**config.mk**
```make
export PLATFORM = asap7
export DESIGN_NAME = rom_loader_rx
export DESIGN_NICKNAME = d
export VERILOG_FILES = /design/src/rtl/rom_loader_rx.sv
export SDC_FILE = /design/constraint.sdc
export NUM_CORES = 1
export LEC_CHECK = 0
export ABC_AREA = 1
export BUFFER_PORTS_ARGS = -buffer_cell BUFx2_ASAP7_75t_R
export CAP_MARGIN = 25
export CORE_MARGIN = 1
export CORE_UTILIZATION = 45
export CORNER = TC
export DETAILED_ROUTE_END_ITERATION = 10
export HOLD_SLACK_MARGIN = 2.0
export PLACE_DENSITY = 0.8
export REMOVE_ABC_BUFFERS = 1
export SETUP_SLACK_MARGIN = 20.0
export SLEW_MARGIN = 20
export SYNTH_ARGS = -nofsm -noshare
export SYNTH_HDL_FRONTEND = slang
export SYNTH_SLANG_ARGS = --single-unit
```
**constraint.sdc**
```tcl
# times in ps, capacitances in fF
create_clock -name clk -period 290 [get_ports clk]
set_input_delay 58 -clock clk [delete_from_list [all_inputs] [get_ports clk]]
set_output_delay 58 -clock clk [all_outputs]
set_load 0.5 [all_outputs]
```
**src/rtl/rom_loader_rx.sv**
```systemverilog
`default_nettype none
// ============================================================================
// Module   : rom_loader_rx
// Purpose  : Receiving end of the ROM loading link. Accepts instruction words
//            over the four-phase load/sck/data/ack handshake and writes them
//            at consecutive addresses from 0 through the ROM controller's
//            write port. 'loading' holds the CPU in reset during a session.
// Options  : ROM_LOADER_CHECKSUM_EN adds a running modulo-2^DATA_WIDTH
//            checksum output of the words written in the session.
// Revision : 1.0 - initial release
// ============================================================================
module rom_loader_rx #(
    parameter int DATA_WIDTH    = 16,
    parameter int ADDRESS_WIDTH = 16
) (
    input  logic                     clk,
    input  logic                     reset_n,
    input  logic                     rom_loader_load,
    input  logic                     rom_loader_sck,
    input  logic [DATA_WIDTH-1:0]    rom_loader_data,
    output logic                     rom_loader_ack,
    output logic                     mem_write_req,
    output logic [ADDRESS_WIDTH-1:0] mem_write_addr,
    output logic [DATA_WIDTH-1:0]    mem_write_data,
    input  logic                     mem_write_done,
    output logic                     loading,
    output logic [ADDRESS_WIDTH:0]   word_count,
    output logic                     overflow
`ifdef ROM_LOADER_CHECKSUM_EN
    ,
    output logic [DATA_WIDTH-1:0]    checksum
`endif
);

    // Saturation ceiling of word_count is exactly 2^ADDRESS_WIDTH.
    localparam logic [ADDRESS_WIDTH:0]   WC_MAX   = {1'b1, {ADDRESS_WIDTH{1'b0}}};
    localparam logic [ADDRESS_WIDTH:0]   WC_ONE   = {{ADDRESS_WIDTH{1'b0}}, 1'b1};
    localparam logic [ADDRESS_WIDTH-1:0] ADDR_ONE = {{(ADDRESS_WIDTH-1){1'b0}}, 1'b1};

    typedef enum logic [1:0] {
        ST_IDLE     = 2'd0,
        ST_WAIT_SCK = 2'd1,
        ST_WRITE    = 2'd2,
        ST_ACK      = 2'd3
    } state_t;

    state_t                   state;
    logic                     load_meta;
    logic                     load_s;
    logic                     sck_meta;
    logic                     sck_s;
    logic                     sck_d;
    logic [ADDRESS_WIDTH-1:0] addr;
    logic                     sck_rise;
    logic                     addr_last;

    assign sck_rise  = sck_s & ~sck_d;
    assign addr_last = &addr;

    // Two-flop synchronizers for the asynchronous loader pins plus one extra
    // sck stage for rising-edge detection.
    always_ff @(posedge clk or negedge reset_n) begin
        if (!reset_n) begin
            load_meta <= 1'b0;
            load_s    <= 1'b0;
            sck_meta  <= 1'b0;
            sck_s     <= 1'b0;
            sck_d     <= 1'b0;
        end else begin
            load_meta <= rom_loader_load;
            load_s    <= load_meta;
            sck_meta  <= rom_loader_sck;
            sck_s     <= sck_meta;
            sck_d     <= sck_s;
        end
    end

    // Session FSM with registered outputs; counters hold their values in IDLE.
    always_ff @(posedge clk or negedge reset_n) begin
        if (!reset_n) begin
            state          <= ST_IDLE;
            rom_loader_ack <= 1'b0;
            mem_write_req  <= 1'b0;
            mem_write_addr <= '0;
            mem_write_data <= '0;
            loading        <= 1'b0;
            word_count     <= '0;
            overflow       <= 1'b0;
            addr           <= '0;
`ifdef ROM_LOADER_CHECKSUM_EN
            checksum       <= '0;
`endif
        end else begin
            case (state)
                ST_IDLE: begin
                    rom_loader_ack <= 1'b0;
                    loading        <= 1'b0;
                    if (load_s) begin
                        addr       <= '0;
                        word_count <= '0;
                        overflow   <= 1'b0;
`ifdef ROM_LOADER_CHECKSUM_EN
                        checksum   <= '0;
`endif
                        loading    <= 1'b1;
                        state      <= ST_WAIT_SCK;
                    end
                end
                ST_WAIT_SCK: begin
                    if (!load_s) begin
                        loading <= 1'b0;
                        state   <= ST_IDLE;
                    end else if (sck_rise) begin
                        mem_write_data <= rom_loader_data;
                        mem_write_addr <= addr;
                        mem_write_req  <= 1'b1;
                        state          <= ST_WRITE;
                    end
                end
                ST_WRITE: begin
                    // A load drop is only acted on once the write completes,
                    // and that word then receives no acknowledge.
                    if (mem_write_done) begin
                        mem_write_req <= 1'b0;
                        addr          <= addr + ADDR_ONE;
                        if (addr_last) begin
                            overflow <= 1'b1;
                        end
                        if (word_count != WC_MAX) begin
                            word_count <= word_count + WC_ONE;
                        end
`ifdef ROM_LOADER_CHECKSUM_EN
                        checksum <= checksum + mem_write_data;
`endif
                        if (load_s) begin
                            rom_loader_ack <= 1'b1;
                            state          <= ST_ACK;
                        end else begin
                            loading <= 1'b0;
                            state   <= ST_IDLE;
                        end
                    end
                end
                ST_ACK: begin
                    if (!load_s) begin
                        rom_loader_ack <= 1'b0;
                        loading        <= 1'b0;
                        state          <= ST_IDLE;
                    end else if (!sck_s) begin
                        rom_loader_ack <= 1'b0;
                        state          <= ST_WAIT_SCK;
                    end
                end
                default: begin
                    state <= ST_IDLE;
                end
            endcase
        end
    end

endmodule
`default_nettype wire
```
==> results.md <==
- After clock tree synthesis, the clock-pin slew on the worst setup and hold paths is 25 ps.
- Data on the critical path arrives at its endpoint at 317 ps.
- Routability-driven placement finished with a final weighted congestion of 0.525.
- The clock insertion delay at the later pin of the skew report is 65 ps.
- The type of the worst setup path is reg -> reg.
- The die covers 195 um^2.
- The number of I/O port buffers is 73.
- The portion of the clock cycle consumed by the worst path in the final layout is 0.930.
- Measured along the y axis, the die boundary spans 14.0 um.
- The peak supply drop is roughly 6.5 mV.
- For this run, the detailed router's first-pass iteration total came to 3.
- The utilization after layout is 0.580.
- Detailed routing placed a total of 102 um of wire on M4.
- In this run, synthesis produced a sequential element count of 76.
- The max-capacitance violation count is 0.
- The final antenna-violating net count is 0.
- The gate family responsible for the most delay along the worst path is simple AND/OR/NAND/NOR gates.
- Once placement finished, the instance area stood at 75.9 um^2.
- The cell count after synthesis came out at 481.
- The M2 layer wirelength in the final routing is 395 um.
- The CTS buffer count is 9.
- The horizontal die dimension is approximately 14 um.
- The worst setup path is captured at a flop.
- Of the cells placed in the final design, the portion with a size suffix greater than 1 is 0.272.
- The number of levels in the clock H-tree is 3.
- The sequential area share after synthesis is 0.448.
- After detailed routing, the average wire length per cell comes to 1.55 um.
- In this run the count of I/O pins placed on the die edge is between 70 and 80.
- Data on the critical path is required at its endpoint by 337 ps.
- The fmax is 3710 MHz.
- The transition time at the pin with the least slew margin is 152 ps.
- TritonCTS built the clock tree.
- After detailed routing, the M3 layer carries 631 um of wire.
- Of the post-synthesis cell area, the dominant cell type holds 0.448.
- The effective utilization at floorplan is 0.466.
- Counting I/O delays and the setup requirement, the final critical path takes 270 ps.
- The clock skew after layout is about 4.6 ps.
- In this run the worst path has a maximum fanout of 19.
- The via count of the first global-routing pass is between 4000 and 5000.
- The critical path buffer and inverter count is 2.
- The proportion of register bits with asynchronous set or reset after synthesis is 1.00.
- The stage delay of the slowest cell on the critical path is 64 ps.
- The total congestion overflow is 0.
- The number of antenna diodes in the final layout is 0.
- The area inside the core boundary is 138 um^2.
- Relative to the synthesized area, the layout overhead comes to 24.4%.
- The run finished with clean final reports.
- After routing the design area is about 80 um^2.
- In this run the cell area of the synthesized design comes to around 64 um^2.
- The number of failing hold endpoints at the final stage is 0.
- The total number of placement rows is 43.
- The largest net degree at the start of global routing is 77.
- Of all cell types, the one taking the most synthesized area is DFFASRHQNx1.
- The number of warnings reported in the yosys synthesis log is 1.
- By area the synthesized netlist is led by DFFASRHQNx1 (45%), NOR2x1 (12%), NAND2x1 (8.0%).
- The primary flip-flop cell chosen by synthesis mapping is DFFASRHQNx1.
- Setup repair after global routing could not meet its margin everywhere.
- The max-slew violation count came to 0.
- Clock tree synthesis selected as its root buffer the cell BUFx4.
- The path class of the tightest hold or removal check is in -> async.
- The power per cell area is approximately 13000 nW/um^2.
- A synthesized cell averages 0.134 um^2.
- The total number of clock tree sinks is 76.
- The tightest slew margin relative to the limit is 0.526.
- The routed layout has around 4400 vias.
- The first global-routing pass estimated approximately 2000 um of wire.
- The number of remaining DRC errors is 0.
- The worst setup path is launched from a flop.
- The DRC marker count from the first detailed-route iteration is 111.
- In the global route stage, overall resource usage came out at 0.0763.
- The wire length after detailed routing is 1170 um.
- In this run the static leakage power is 0.0592 uW.
- The total power draw is 1020 uW.
- The tightest hold path in the finished design has a slack of 8.69 ps.
- No sink is reached through more buffers than the 2 on the longest clock path.
- In this run, placement finished with an instance count of 719.
- The slowest stage of the critical path belongs to the cell DFFASRHQNx1.
- The number of setup violations in the final report is 0.
- The average vias per placed instance is 5.89.
- The final layout net count is 684.
- The critical path goes through BUFx3, AND2x2, NAND2x1, NAND2x2, OAI21x1, BUFx10, NOR2x1, AOI21x1.
- Once layout is complete, the cells apart from fillers number 754.
- After legalization and detailed placement, the total HPWL measured 872 um.
- The distinct cell type count after synthesis is 27.
## state kept, by name, indices dropped and copies added, names as in the netlist
| name | cells |
|---|---|
| word_count | 17 |
| addr | 16 |
| mem_write_addr | 16 |
| mem_write_data | 16 |
| state | 2 |
| load_meta | 1 |
| load_s | 1 |
| loading | 1 |
| mem_write_req | 1 |
| overflow | 1 |
| rom_loader_ack | 1 |
| sck_d | 1 |
| sck_meta | 1 |
| sck_s | 1 |
## metal layers
layer | part of all wire | vias to the layer above | global-route usage
M4 | 0.087 | 52 | 0.0321
M7 | 0 | - | 0
M5 | 0.036 | 0 | 0.0209
M1 | - | 1770 | -
M3 | 0.54 | 211 | 0.165
M6 | 0 | 0 | 0
M2 | 0.34 | 2411 | 0.154
## cell families (layout without fill, tap and decap cells)
family	Yosys count	after routing	synth area share
AOI/OAI and AO/OA	95	95	0.156
DFF	76	76	0.448
xor gates and xnor gates	4	4	0.00998
buffers and inverters	94	206	0.0753
and+or+nand+nor	211	211	0.310
other	1	76	0.000680
## final timing paths
kind | startpoint | endpoint | slack (ps) | cells past startpoint
setup / recovery | state[0] | word_count[9] | 20 | 8
hold / removal | reset_n | overflow | 9 | 2
setup reg to reg | state[0] | word_count[9] | 20 | 8
hold reg to reg | sck_meta | sck_s | 46 | 1
max in group asynchronous | reset_n | mem_write_data[1] | 229 | 2
min in group clk | rom_loader_sck | sck_meta | 9 | 2
## synthesized netlist by cell type, types with 2 or more instances
cell / number
NOR2x1: 90
INVx1: 77
DFFASRHQNx1: 76
NAND2x1: 59
AO21x1: 38
OAI21x1: 31
AND2x2: 16
AND3x1: 16
AOI21x1: 15
NAND2x2: 13
BUFx2: 8
OA21x2: 7
OR3x1: 6
NAND3x1: 5
XOR2x2: 4
BUFx3: 3
INVx2: 3
NOR3x1: 3
AOI211x1: 2
NOR2x2: 2
## report_power, final
part,switching [uW],internal [uW]
registers,46.5,311
clock network,114,92.6
logic,248,203
total,409,607
## placed cells by master, fill, tap and decap left out, drive strengths merged
cell,netlist,routed
AND2,16,16
AND3,16,16
AND4,1,1
AO21,38,38
AOI21,15,15
AOI211,2,2
AOI22,1,1
BUF,13,121
DFFASRHQN,76,76
INV,81,85
NAND2,72,72
NAND3,5,5
NOR2,92,92
NOR3,3,3
OA21,7,7
OA22,1,1
OAI21,31,31
OR3,6,6
TIEHI,1,76
XOR2,4,4
## area by class of cell
cell class                      instances  area [um^2]
Clock buffer                           12         1.37
Timing Repair Buffer                  109         8.85
Fill cell                             708         57.9
Sequential cell                        76         28.8
Clock inverter                          4        0.379
Multi-Input combinational cell        310         31.1
Tie cell                               76         3.32
Inverter                               81         3.66
Tap cell                               86         2.51
## repair_timing
item                                   in CTS  in global routing
gates resized for setup                     3                  9
setup endpoints to repair                  12                 46
pin swaps                                   0                  1
setup buffers                               5                 12
endpoints found under the hold margin       2                  0
hold buffers                                2                  0
## metrics by stage
stage,setup WS (ps),setup TNS (ps)
4_1_cts,20.6,0
6_report,20.3,0
3_5_place_dp,10.4,0
3_3_place_gp,19.3,0
2_1_floorplan,-159,-6718
5_1_grt,14.1,0
No activity file was read; power rests on OpenSTA's default activity.
